==> src/rtl/alu_dec_pkg.sv <==
// Shared types and constants for the sequential decrement unit.
package alu_dec_pkg;

  localparam int ALU_DEC_WIDTH = 8;

  typedef enum logic [1:0] {
    IDLE  = 2'd0,
    COUNT = 2'd1,
    DONE  = 2'd2
  } dec_state_t;

endpackage

==> src/rtl/alu_dec_step.sv <==
// Single-step decrementer: value-1 with borrow at zero, optionally clamped at zero.
module alu_dec_step
  import alu_dec_pkg::*;
#(
  parameter int WIDTH = ALU_DEC_WIDTH
) (
  input  logic [WIDTH-1:0] value_i,
  input  logic             sat_en_i,
  output logic [WIDTH-1:0] value_o,
  output logic             borrow_o
);

  localparam logic [WIDTH-1:0] ONE = WIDTH'(1);

  // Borrow whenever we step down from zero; saturation only changes the value.
  always_comb begin
    borrow_o = (value_i == '0);
    if (borrow_o && sat_en_i) value_o = '0;
    else                      value_o = value_i - ONE;
  end

endmodule

==> src/rtl/alu_decrement.sv <==
// Sequential decrement unit: accepts (operand, steps), decrements once per
// clock, then holds the result with borrow/zero flags until consumed.
// Build option: ALU_DEC_SATURATE_EN clamps the accumulator at zero instead of
// wrapping (borrow is reported either way).
//
//   state | meaning
//   IDLE  | waiting for an operand/step pair, in_ready high
//   COUNT | applying one decrement per cycle until remaining reaches zero
//   DONE  | result registered and presented, out_valid high until out_ready
module alu_decrement
  import alu_dec_pkg::*;
#(
  parameter int WIDTH = ALU_DEC_WIDTH
) (
  input  logic             clk,
  input  logic             rst_n,
  input  logic             in_valid,
  output logic             in_ready,
  input  logic [WIDTH-1:0] in_a,
  input  logic [WIDTH-1:0] in_steps,
  output logic             out_valid,
  input  logic             out_ready,
  output logic [WIDTH-1:0] out_y,
  output logic             out_borrow,
  output logic             out_zero
);

  localparam logic [WIDTH-1:0] ONE = WIDTH'(1);

`ifdef ALU_DEC_SATURATE_EN
  localparam logic SAT_EN = 1'b1;
`else
  localparam logic SAT_EN = 1'b0;
`endif

  dec_state_t       state_q, state_d;
  logic [WIDTH-1:0] acc_q, acc_d;
  logic [WIDTH-1:0] rem_q, rem_d;
  logic             borrow_q, borrow_d;
  logic [WIDTH-1:0] y_q, y_d;
  logic             oborrow_q, oborrow_d;
  logic             ozero_q, ozero_d;
  logic             in_ready_q, in_ready_d;
  logic             out_valid_q, out_valid_d;

  logic [WIDTH-1:0] step_y;
  logic             step_b;

  alu_dec_step #(.WIDTH(WIDTH)) u_step (
    .value_i  (acc_q),
    .sat_en_i (SAT_EN),
    .value_o  (step_y),
    .borrow_o (step_b)
  );

  // Next-state and datapath updates; result registers load only on entry to DONE.
  always_comb begin
    state_d   = state_q;
    acc_d     = acc_q;
    rem_d     = rem_q;
    borrow_d  = borrow_q;
    y_d       = y_q;
    oborrow_d = oborrow_q;
    ozero_d   = ozero_q;
    case (state_q)
      IDLE: begin
        if (in_valid && in_ready_q) begin
          acc_d    = in_a;
          rem_d    = in_steps;
          borrow_d = 1'b0;
          if (in_steps != '0) begin
            state_d = COUNT;
          end else begin
            state_d   = DONE;
            y_d       = in_a;
            oborrow_d = 1'b0;
            ozero_d   = (in_a == '0);
          end
        end
      end
      COUNT: begin
        acc_d    = step_y;
        rem_d    = rem_q - ONE;
        borrow_d = borrow_q | step_b;
        if (rem_q == ONE) begin
          state_d   = DONE;
          y_d       = step_y;
          oborrow_d = borrow_q | step_b;
          ozero_d   = (step_y == '0);
        end
      end
      DONE: begin
        if (out_ready) state_d = IDLE;
      end
      default: state_d = IDLE;
    endcase
    // Handshake flags are registered from the next state so they never see inputs combinationally.
    in_ready_d  = (state_d == IDLE);
    out_valid_d = (state_d == DONE);
  end

  // State and output registers with synchronous active-low reset.
  always_ff @(posedge clk) begin
    if (!rst_n) begin
      state_q     <= IDLE;
      acc_q       <= '0;
      rem_q       <= '0;
      borrow_q    <= 1'b0;
      y_q         <= '0;
      oborrow_q   <= 1'b0;
      ozero_q     <= 1'b0;
      in_ready_q  <= 1'b1;
      out_valid_q <= 1'b0;
    end else begin
      state_q     <= state_d;
      acc_q       <= acc_d;
      rem_q       <= rem_d;
      borrow_q    <= borrow_d;
      y_q         <= y_d;
      oborrow_q   <= oborrow_d;
      ozero_q     <= ozero_d;
      in_ready_q  <= in_ready_d;
      out_valid_q <= out_valid_d;
    end
  end

  assign in_ready   = in_ready_q;
  assign out_valid  = out_valid_q;
  assign out_y      = y_q;
  assign out_borrow = oborrow_q;
  assign out_zero   = ozero_q;

endmodule
==> config.mk <==
export PLATFORM = ihp-sg13g2
export DESIGN_NAME = alu_decrement
export DESIGN_NICKNAME = d
export VERILOG_FILES = /design/src/rtl/alu_dec_pkg.sv /design/src/rtl/alu_dec_step.sv /design/src/rtl/alu_decrement.sv
export SDC_FILE = /design/constraint.sdc
export NUM_CORES = 1
export LEC_CHECK = 0
export ABC_CLOCK_PERIOD_IN_PS = 1260
export BUFFER_PORTS_ARGS = -buffer_cell sg13g2_buf_2
export CELL_PAD_IN_SITES_DETAIL_PLACEMENT = 1
export CELL_PAD_IN_SITES_GLOBAL_PLACEMENT = 2
export CORE_UTILIZATION = 30
export CTS_BUF_LIST = sg13g2_buf_4 sg13g2_buf_8 sg13g2_buf_16
export DETAILED_ROUTE_END_ITERATION = 16
export GPL_TIMING_DRIVEN = 0
export MAX_ROUTING_LAYER = Metal4
export PLACE_DENSITY = 0.72
export SETUP_SLACK_MARGIN = 0.5
export SLEW_MARGIN = 20
export SYNTH_ARGS = -nofsm -noshare
export SYNTH_HDL_FRONTEND = slang
export SYNTH_HIERARCHICAL = 1
export SYNTH_SLANG_ARGS = --single-unit
==> constraint.sdc <==
create_clock -name clk -period 1.26 [get_ports clk]
set_input_delay 0.063 -clock clk [delete_from_list [all_inputs] [get_ports clk]]
set_output_delay 0.063 -clock clk [all_outputs]
set_load 0.02 [all_outputs]
Yosys cells after proc, flatten, opt, wreduce, memory -nomap -nowiden
Cells that the tools add are included.

Add/sub/neg operators: 2. $mul: 0. Div/mod/pow operators: 0. $lt $le $gt $ge: 0. Equality and inequality tests: 7. Shifts and indexed selects: 0. Multiplexer cells: 23. Bitwise gates (word level): 1. Reductions and logical operators: 10.

Operators by type and width (number): 8-bit one-hot mux with 2 select lines (3); 8-bit 2-to-1 mux (5); 8-bit logical NOT (3); 8-bit by 1-bit subtractor with 8-bit output, second input constant (2); 8-bit by 1-bit == test with 1-bit output, second input constant (1); 2-bit 2-to-1 mux (4); 8-bit nonzero test (1); 1-bit 2-to-1 mux (7); 2-bit inequality test, second input constant (3); 1-bit one-hot mux with 2 select lines (3); 2-bit one-hot mux with 3 select lines (1); 2-bit == test, second input constant (2); 2-bit logical NOT (2); 4-bit AND reduction (1); 2-bit by 1-bit == test with 1-bit output, second input constant (1); 2-bit AND reduction (1); 2-bit nonzero test (1); 1-bit logical AND (1); 1-bit OR (1).

Flip-flop bits (word level): 31. Bits in latches: 0. Memory bits (writable): 0. Bits in read-only memories: 0. Input port bits: 20. Logic and storage cells: 52. Memories: 0.

Longest topological paths before layout
Gate-level depths: netlist of the first run.

Depth in word-level cells: 5. Depth in mapped cells: 8.

Modules after synthesis
The synthesis of the first run kept the hierarchy.

Modules (own cells, without submodules): alu_decrement (times used 1, cells each 196, area an instance 3135.2 sq um); alu_dec_step (times used 1, cells each 28, area an instance 306.6 sq um).

Worst setup path after synthesis of the first run
OpenSTA, ideal clock, no wires.

Path kind: reg2reg. From: register acc_q[0]. To: register ozero_q (netlist: out_zero). Arrival time: 1.184 ns. Setup slack: -0.055 ns. Stages on the path, launching flop included: 9. Path through: dfrbpq_1 > or4_1 > buf_4 > nor3_2 > mux2_1 > or4_1 > nor3_1 > a221oi_1 > nor3_1.

Cells in the longest elaborated chain, start to end: 4.

Ends and longest elaborated chain: from (decl) (line alu_decrement.sv:37) `logic [WIDTH-1:0] acc_q, acc_d;`; from (signal assigned) (line alu_decrement.sv:106) `acc_q <= '0;`; from (signal assigned) (line alu_decrement.sv:116) `acc_q <= acc_d;`; 8-bit by 1-bit subtractor with 8-bit output (line alu_dec_step.sv:19) `else value_o = value_i - ONE;`; net step_y[7] (line alu_decrement.sv:46) `logic [WIDTH-1:0] step_y;`; 8-bit logical NOT (line alu_decrement.sv:89) `ozero_d = (step_y == '0);`; 1-bit 2-to-1 mux (line alu_decrement.sv:85) `if (rem_q == ONE) begin`; 1-bit one-hot mux with 2 select lines (line alu_decrement.sv:65) `case (state_q)`; to (signal assigned) (line alu_decrement.sv:121) `ozero_q <= ozero_d;`; to (decl) (line alu_decrement.sv:42) `logic ozero_q, ozero_d;`.

The timed path passes the listed nets, and every way through them passes these cells. The select of a mux whose other input is x is not followed. A chain may end at the register's enable or synchronous reset.

Final worst setup path of the first run
From: register acc_q[2]. To: register ozero_q (netlist: out_zero).

The elaborated chain is that of the path after synthesis.

==> impl_metrics.ini, run 1 <==
[power_and_ir_drop]
totalPowerFinal_w = 0.003068
ir_drop_mv = 5.699
power.density_nw_per_um2 = 556.5
p_leak_nw = 348.9

[timing]
tightest_slew_ns = 0.2877
setup_tns_ns = -0.4128
max_freq_mhz = 699.3
worst_slack_ns = -0.1700
drv_fanout = 0
rsz0062_at_grt = yes
setup_viol = 6
drv_slew = 0
holdWs_ns = 0.04940
timing.final.crit_share_pct = 113.5
hold_viol = 0
period_needed_ns = 1.430
fin_skew_ns = 0.01077
slew_headroom_pct = 88.53

[place]
gp_congestion = 0.5697
hpwl_um = 6947
dp_slack_ns = -0.3301
io_buffer_count = 31
place_area_um2 = 4186

[die]
core-area_um2 = 10880
die_x_um = 142.1
io_pins = 32
taps = 0
fp.dieArea_um2 = 20200
die_h_um = 142.1
rows = 27
initial_core_util_pct = 31.65

[worst_setup_path]
max_stage_delay_ns = 0.22
path_max_fanout = 5
end_kind = register
critical_path_buf_inv_count = 1
worst_setup_path_start_kind = register
crit_family = simple AND/OR/NAND/NOR gates
critical_path_required_ns = 1.35
crit_chain = or4_1 > buf_8 > or2_1 > mux2_1 > or4_1 > nor3_2 > a221oi_1 > nor3_2
crit_type = register to register
arrival_ns = 1.52
r2r-start = acc_q[2]$_SDFFE_PN0P_
cpMaxStageDelayCell = or4_1
r2r_end = out_zero$_SDFFE_PN0P_
reg2reg_depth = 8
rrSetupSlack_ns = -0.17

[hold_path]
hold_depth = 3
hold_class = primary input to register
min_from = in_steps[0]
min_to = rem_q[0]$_SDFFE_PN0P_

[routing]
vias = 2058
antenna_left = 0
wl_um = 9895
firstDrtPassIters = 4
wl_per_cell_um = 27.33
drc = 0
vias_per_cell = 5.685
drt_iter0_markers = 76

[finish]
layout_commonest_cell = buf_2
fin_area_um2 = 5512
fillers = 731
mostFrequentLayoutCells = 44 x buf_2, 32 x buf_1, 30 x tiehi
diodes = 0
drive_above_1_share_pct = 41.16
area_growth_pct = 60.15
layout.nets = 377

[clocking]
cts_buffers = 9
cts_buffer_depth = 2
cts.sinks = 30
path_clk_slew_ns = 0.05
cts_tree = done
htree_levels = 3
insertion_delay_ns = 0.23
cts_root_buffer = buf_4

[status]
status = finished, violations left
violations = negative setup slack

[global_routing]
grt_usage_pct = 9.575
grt_pass1_vias = 2257
grt_max_degree = 9
antenna_found_initial = 0
grt_first_pass_wirelength_um = 15160
grt_overflow_total = 0

[synth]
synth.yosys.seq_area_share_pct = 42.70
ys_warn_count = 4
synthCells = 224
ys_ff_latch = 30
synth_area_um2 = 3442
avgSynthCellArea_um2 = 15.37
synth_cell_types = 33

[flow_run]
maxCapViolCount = 0
state kept, by name (all words and copies together) (netlist names):
name	flops
out_y	8
state_q	2
acc_q	8
out_zero	1
borrow_q	1
out_borrow	1
in_ready	1
rem_q	8
Yosys cell counts:
cell / count / area share [%]
a21o_1: 2 / 0.74
a21oi_1: 23 / 6.1
a221oi_1: 2 / 0.84
a22oi_1: 3 / 0.95
and2_1: 3 / 0.79
and3_1: 1 / 0.37
and4_1: 1 / 0.42
buf_1: 6 / 1.3
buf_2: 6 / 1.6
buf_4: 3 / 1.3
dfrbpq_1: 30 / 43
inv_1: 5 / 0.79
mux2_1: 13 / 6.9
nand2_1: 9 / 1.9
nand2b_1: 4 / 1.1
nand3_1: 6 / 1.6
nand3b_1: 2 / 0.74
nand4_1: 3 / 0.95
nor2_1: 29 / 6.1
nor2b_1: 3 / 0.79
nor3_1: 27 / 7.1
nor3_2: 1 / 0.47
nor4_1: 5 / 1.6
nor4_2: 4 / 2.5
o21ai_1: 16 / 4.2
or2_1: 1 / 0.26
or2_2: 2 / 0.63
or3_1: 1 / 0.37
or3_2: 2 / 0.84
or4_1: 8 / 3.4
tiehi: 1 / 0.21
tielo: 1 / 0.21
xor2_1: 1 / 0.42
where the power goes:
group	switching (W)	internal, W	total, W
Combinational	0.000456	0.000572	0.00103
Clock	0.000285	0.000278	0.000564
Sequential	0.0000615	0.00141	0.00148
routing by layer:
metal   wire length [um]  vias to the layer above  global-route usage, %
Metal1                 -                     1079                      -
Metal2              5391                      964                  16.98
Metal3              4447                       15                  11.24
Metal4                56                        0                      0
Metal5                 0                        -                      -
cell families (layout without fill, tap and decap cells):
| logic type | after synthesis | after routing | share of synthesized area (%) |
|---|---|---|---|
| AND/OR/NAND/NOR | 112 | 112 | 31.89 |
| buffers and inverters | 20 | 127 | 4.903 |
| AO/OA/AOI/OAI | 46 | 46 | 12.81 |
| other | 2 | 33 | 0.4217 |
| multiplexers | 13 | 13 | 6.853 |
| flip-flops | 30 | 30 | 42.70 |
| XOR/XNOR | 1 | 1 | 0.4217 |
per-stage QoR:
stage	cells	util (%)
floorplan	255	-
global route	362	50.68
finish	362	50.68
global placement	286	37.55
CTS	349	47.73
detailed placement	300	38.49
timing repair:
| item | in CTS | in global routing |
|---|---|---|
| pin swaps | 37 | 20 |
| hold buffers | 1 | 0 |
| setup endpoints to repair | 30 | 30 |
| endpoints found under the hold margin | 1 | 0 |
| resized for setup | 84 | 35 |
| setup buffers | 32 | 13 |
worst register-to-register path, stage delays in order, from the launching register on:
cell,delay (ns)
dfrbpq_2,0.19
or4_1,0.22
buf_8,0.09
or2_1,0.12
mux2_1,0.15
or4_1,0.21
nor3_2,0.08
a221oi_1,0.12
nor3_2,0.12
worst max-delay path by stage:
stage | startpoint | to | slack (ns) | cells after the start
3_3_place_gp | acc_q[3]$_SDFFE_PN0P_ | out_zero$_SDFFE_PN0P_ | -0.16 | 8
5_1_grt | acc_q[2]$_SDFFE_PN0P_ | out_zero$_SDFFE_PN0P_ | -0.23 | 8
3_5_place_dp | state_q[1]$_SDFF_PN0_ | out_y[0]$_SDFFE_PN0P_ | -0.33 | 9
4_1_cts | acc_q[2]$_SDFFE_PN0P_ | out_zero$_SDFFE_PN0P_ | -0.14 | 8
2_1_floorplan | acc_q[0]$_SDFFE_PN0P_ | out_zero$_SDFFE_PN0P_ | -0.009 | 8
6_report | acc_q[2]$_SDFFE_PN0P_ | out_zero$_SDFFE_PN0P_ | -0.17 | 8
final cells by class:
cell class                 count  area (um^2)  area share [%]
clock buffer                   9        130.6           2.370
sequential                    30         1486           26.96
inverter                       5        27.22          0.4937
tie                           33        239.5           4.345
clock inverter                 7        38.10          0.6912
buffer                        15        295.7           5.365
multi-input combinational    172         2047           37.13
timing repair buffer          91         1248           22.65
(Power assumes the default switching activity.)
==> run 2: changes to the inputs <==
--- a/config.mk
+++ b/config.mk
@@ -8,13 +8,13 @@
 export ABC_CLOCK_PERIOD_IN_PS = 1260
 export BUFFER_PORTS_ARGS = -buffer_cell sg13g2_buf_2
 export CELL_PAD_IN_SITES_DETAIL_PLACEMENT = 1
-export CELL_PAD_IN_SITES_GLOBAL_PLACEMENT = 2
+export CELL_PAD_IN_SITES_GLOBAL_PLACEMENT = 1
 export CORE_UTILIZATION = 30
 export CTS_BUF_LIST = sg13g2_buf_4 sg13g2_buf_8 sg13g2_buf_16
 export DETAILED_ROUTE_END_ITERATION = 16
 export GPL_TIMING_DRIVEN = 0
 export MAX_ROUTING_LAYER = Metal4
-export PLACE_DENSITY = 0.72
+export PLACE_DENSITY = 0.65
 export SETUP_SLACK_MARGIN = 0.5
 export SLEW_MARGIN = 20
 export SYNTH_ARGS = -nofsm -noshare
==> run 2 against run 1 <==
- the flow still finishes with violations (negative setup slack)
- largest power group unchanged
- maximum frequency grew 3.0%
- count of clock-buffer cells in the layout is the same
- flip-flop and latch count is the same
- sequential share of layout area shrank 0.32 points
- sequential power is essentially flat
- hold slack lost 0.0051 ns
- critical endpoint unchanged
- first-iteration DRC count grew 80%
- largest cell class unchanged
==> impl_metrics.ini, run 2 (synthesized netlist as in run 1, its figures left out) <==
[timing]
period_needed_ns = 1.389
drv_fanout = 0
fin_skew_ns = 0.007789
slew_headroom_pct = 88.40
hold_viol = 0
timing.final.crit_share_pct = 110.2
setup_viol = 6
tightest_slew_ns = 0.2909
worst_slack_ns = -0.1290
drv_slew = 0
rsz0062_at_grt = yes
max_freq_mhz = 720.0

[clocking]
cts_buffers = 9
cts_root_buffer = buf_4
cts_buffer_depth = 2
insertion_delay_ns = 0.24
htree_levels = 3
cts_tree = done
path_clk_slew_ns = 0.04
cts.sinks = 30

[global_routing]
grt_overflow_total = 0
grt_usage_pct = 9.757
antenna_found_initial = 0
grt_max_degree = 9
grt_first_pass_wirelength_um = 15400
grt_pass1_vias = 2262

[worst_setup_path]
reg2reg_depth = 8
worst_setup_path_start_kind = register
end_kind = register
arrival_ns = 1.49
critical_path_buf_inv_count = 1
crit_type = register to register
crit_chain = or4_1 > buf_8 > nor3_2 > mux2_1 > or4_1 > nor3_2 > a221oi_1 > nor3_1
path_max_fanout = 5
r2r_end = out_zero$_SDFFE_PN0P_
critical_path_required_ns = 1.36
max_stage_delay_ns = 0.22
cp_num_cells = 8
rrSetupSlack_ns = -0.13
cpMaxStageDelayCell = or4_1
crit_family = simple AND/OR/NAND/NOR gates
crit_start = acc_q[3]$_SDFFE_PN0P_
r2r-start = acc_q[3]$_SDFFE_PN0P_

[routing]
drt_iter0_markers = 137
wl_um = 10320
vias = 2088
drc = 0
vias_per_cell = 5.849
wl_per_cell_um = 28.92
antenna_left = 0
firstDrtPassIters = 4

[die]
core-area_um2 = 10880
die_x_um = 142.1
die_h_um = 142.1
rows = 27
taps = 0
fp.dieArea_um2 = 20200
initial_core_util_pct = 31.65
io_pins = 32

[place]
gp_congestion = 0.5732
hpwl_um = 6838
place_area_um2 = 4186
placedCellCount = 300
io_buffer_count = 31

[finish]
drive_above_1_share_pct = 43.42
fin_area_um2 = 5577
final_cell_count_no_fill = 357
fillers = 726
layout.nets = 372
diodes = 0
mostFrequentLayoutCells = 43 x buf_2, 30 x tiehi, 25 x buf_1
layout_commonest_cell = buf_2
area_growth_pct = 62.05
utilization_pct = 51.28

[hold_path]
min_to = rem_q[0]$_SDFFE_PN0P_
hold_depth = 3
min_from = in_steps[0]
hold_class = primary input to register

[power_and_ir_drop]
p_leak_nw = 343.6
ir_drop_mv = 5.643
power.density_nw_per_um2 = 556.0

[status]
violations = negative setup slack
status = finished, violations left

[flow_run]
maxCapViolCount = 0
-- run 2: repair_timing --
action,4_1_cts,5_1_grt
setup buffers,28,12
hold endpoints to repair,0,1
hold buffers,0,1
pin swaps,30,23
setup endpoints to repair,30,30
resized for setup,82,43
-- run 2: final cells by class --
class | instances | area (um^2) | share of cell area [%]
tie cells | 33 | 239.5 | 4.294
plain buffers | 15 | 281.2 | 5.042
clock buffers | 9 | 130.6 | 2.342
repair buffers | 86 | 1305 | 23.39
flip-flops and latches | 30 | 1486 | 26.64
inverters | 5 | 27.22 | 0.4880
multi-input cells | 172 | 2070 | 37.12
clock inverters | 7 | 38.10 | 0.6831
-- run 2: worst max path at each step --
stage / end / slack, ns
3_3_place_gp: out_zero$_SDFFE_PN0P_ / -0.15
6_report: out_zero$_SDFFE_PN0P_ / -0.13
5_1_grt: out_zero$_SDFFE_PN0P_ / -0.23
2_1_floorplan: out_zero$_SDFFE_PN0P_ / -0.009
3_5_place_dp: out_y[0]$_SDFFE_PN0P_ / -0.34
4_1_cts: out_zero$_SDFFE_PN0P_ / -0.14
-- run 2: worst min-delay path, delay by kind of cell --
family	cells	cell delay, ns
AO/OA/AOI/OAI	1	0.06
buffers and inverters	1	0.08
AND/OR/NAND/NOR	1	0.04
-- run 2: routing by layer --
layer	vias up	wire length, um	global-route usage [%]
Metal1	1064	-	-
Metal2	978	5753	18.16
Metal5	-	0	-
Metal4	0	279	0.5538
Metal3	46	4290	10.37
-- run 2: per-stage QoR --
stage          setup TNS, ns  setup slack, ns  total power [W]  hold WS (ns)
6_report             -0.3407          -0.1290         0.003101       0.04434
5_1_grt              -0.9180          -0.2277         0.003247       0.04016
3_5_place_dp          -5.559          -0.3363         0.002105        0.2388
2_1_floorplan      -0.009058        -0.009058         0.001927        0.1284
3_3_place_gp         -0.1484          -0.1484         0.002082        0.2333
4_1_cts              -0.1367          -0.1367         0.002911      0.002723
-- run 2: report_power, final --
part / total [W] / switching (W) / internal [W]
combinational: 0.00106 / 0.000456 / 0.000599
sequential: 0.00148 / 0.0000644 / 0.00141
clock: 0.000567 / 0.000289 / 0.000278
total: 0.00310 / 0.000809 / 0.00229
==> run 3: changes to the inputs <==
--- a/config.mk
+++ b/config.mk
@@ -8,13 +8,15 @@
 export ABC_CLOCK_PERIOD_IN_PS = 1260
 export BUFFER_PORTS_ARGS = -buffer_cell sg13g2_buf_2
 export CELL_PAD_IN_SITES_DETAIL_PLACEMENT = 1
-export CELL_PAD_IN_SITES_GLOBAL_PLACEMENT = 1
+export CELL_PAD_IN_SITES_GLOBAL_PLACEMENT = 2
 export CORE_UTILIZATION = 30
 export CTS_BUF_LIST = sg13g2_buf_4 sg13g2_buf_8 sg13g2_buf_16
 export DETAILED_ROUTE_END_ITERATION = 16
+export GPL_ROUTABILITY_DRIVEN = 0
 export GPL_TIMING_DRIVEN = 0
+export HOLD_SLACK_MARGIN = 0.12
 export MAX_ROUTING_LAYER = Metal4
-export PLACE_DENSITY = 0.65
+export PLACE_DENSITY = 0.75
 export SETUP_SLACK_MARGIN = 0.5
 export SLEW_MARGIN = 20
 export SYNTH_ARGS = -nofsm -noshare
==> run 3 against run 2 <==
- the run still ends with negative setup slack unresolved
- highest routed layer unchanged
- first-iteration DRC count up 1.5%
- wire length grew 0.94%
- cell area increased by 3.5%
- critical endpoint unchanged
- register-to-register slack worse by 0.08 ns
- combinational power about the same
==> impl_metrics.ini, run 3 (synthesized netlist as in run 1, its figures left out) <==
[clocking]
cts_tree = done
cts_root_buffer = buf_4
path_clk_slew_ns = 0.05
cts.sinks = 30
insertion_delay_ns = 0.24
cts_buffer_depth = 2
htree_levels = 3
cts_buffers = 9

[worst_setup_path]
crit_type = register to register
path_max_fanout = 6
end_kind = register
arrival_ns = 1.58
rrSetupSlack_ns = -0.21
critical_path_required_ns = 1.37
worst_setup_path_start_kind = register

[finish]
fin_area_um2 = 5775
diodes = 0
layout_commonest_cell = buf_2
multi_input_area_um2 = 2043
final_cell_count_no_fill = 363
layout.nets = 379
drive_above_1_share_pct = 41.60
mostFrequentLayoutCells = 38 x buf_2, 30 x tiehi, 27 x buf_1
fillers = 725
area_growth_pct = 67.79
seqCellArea_um2 = 1488

[die]
rows = 27
initial_core_util_pct = 31.65
io_pins = 32
die_h_um = 142.1
taps = 0
core-area_um2 = 10880
fp.dieArea_um2 = 20200
die_x_um = 142.1

[timing]
setup_viol = 8
tightest_slew_ns = 0.3313
drv_fanout = 0
period_needed_ns = 1.467
timing.final.crit_share_pct = 116.4
rsz0062_at_grt = yes
fin_skew_ns = 0.009019
hold_viol = 0
worst_slack_ns = -0.2067
drv_slew = 0
slew_headroom_pct = 86.79
max_freq_mhz = 681.8

[place]
io_buffer_count = 31
placedCellCount = 300
place_area_um2 = 4186
hpwl_um = 6998

[power_and_ir_drop]
p_leak_nw = 336.9
ir_drop_mv = 4.305
power.density_nw_per_um2 = 539.8

[routing]
drt_iter0_markers = 139
firstDrtPassIters = 4
wl_per_cell_um = 28.71
vias_per_cell = 5.678
antenna_left = 0
wl_um = 10420
drc = 0
vias = 2061

[global_routing]
grt_overflow_total = 0
antenna_found_initial = 0
grt_first_pass_wirelength_um = 15520
grt_max_degree = 9
grt_pass1_vias = 2251
grt_usage_pct = 9.987

[status]
status = finished, violations left
violations = negative setup slack

[flow_run]
maxCapViolCount = 0

[hold_path]
hold_class = primary input to register
==> run 3: cell types whose count changed in the layout (fill, tap and decap cells not counted), sizes merged <==
cell,before,now
dlygate4sd3,1,5
buf,109,112
inv,12,11
==> run 3: final timing paths <==
| path | startpoint | endpoint | cells after the start |
|---|---|---|---|
| setup / recovery | acc_q[0]$_SDFFE_PN0P_ | out_zero$_SDFFE_PN0P_ | 9 |
| hold / removal | in_steps[3] | rem_q[3]$_SDFFE_PN0P_ | 4 |
| setup reg to reg | acc_q[0]$_SDFFE_PN0P_ | out_zero$_SDFFE_PN0P_ | 9 |
| hold reg to reg | out_y[1]$_SDFFE_PN0P_ | out_y[1]$_SDFFE_PN0P_ | 2 |
==> run 3: metal layers <==
metal   part of all wire (%)  up-vias  track usage (%)  wire length [um]
Metal4                  0.74        0           0.2077                77
Metal2                    57      960            18.74              5935
Metal3                    42       13            10.78              4407
Metal5                     0        -                -                 0
Metal1                     -     1088                -                 -
==> run 3: where the power goes <==
part,internal (W),switching [W]
sequential,0.00142,0.0000625
combinational,0.000611,0.000462
clock,0.000276,0.000290
total,0.00230,0.000815
==> run 3: metrics by stage <==
stage / total power (W) / hold slack [ns] / worst slack (ns) / setup TNS, ns / util [%]
floorplan: 0.001927 / 0.1284 / -0.009058 / -0.009058 / -
global placement: 0.002086 / 0.2309 / -0.1664 / -0.1664 / 37.55
detailed placement: 0.002111 / 0.2377 / -0.3493 / -6.148 / 38.49
CTS: 0.002958 / 0.1306 / -0.1500 / -0.1935 / 48.77
global route: 0.003260 / 0.1267 / -0.2971 / -1.281 / 53.10
finish: 0.003117 / 0.1357 / -0.2067 / -0.5111 / 53.10
==> run 3: what timing repair did <==
item                                    in CTS  in global routing
hold buffers                                 5                  0
pin swaps                                   33                 22
endpoints found under the hold margin        6                  0
resized for setup                           85                 47
setup buffers                               32                 11
endpoints found under the setup margin      30                 31
==> run 3: critical path, stage by stage (launching register included) <==
cell and delay (ns):
dfrbpq_2 0.19, or4_1 0.22, buf_8 0.10, buf_1 0.08, nor4_1 0.17, nand2b_1 0.12
or4_1 0.12, nor3_2 0.04, a221oi_1 0.21, nor3_2 0.08
==> run 3: final cells by class <==
cell class	count	area share, %
clock buffers	9	2.262
repair buffers	93	26.30
flip-flops and latches	30	25.76
inverters	5	0.4713
tie cells	33	4.147
plain buffers	15	5.121
clock inverters	6	0.5655
multi-input cells	172	35.38
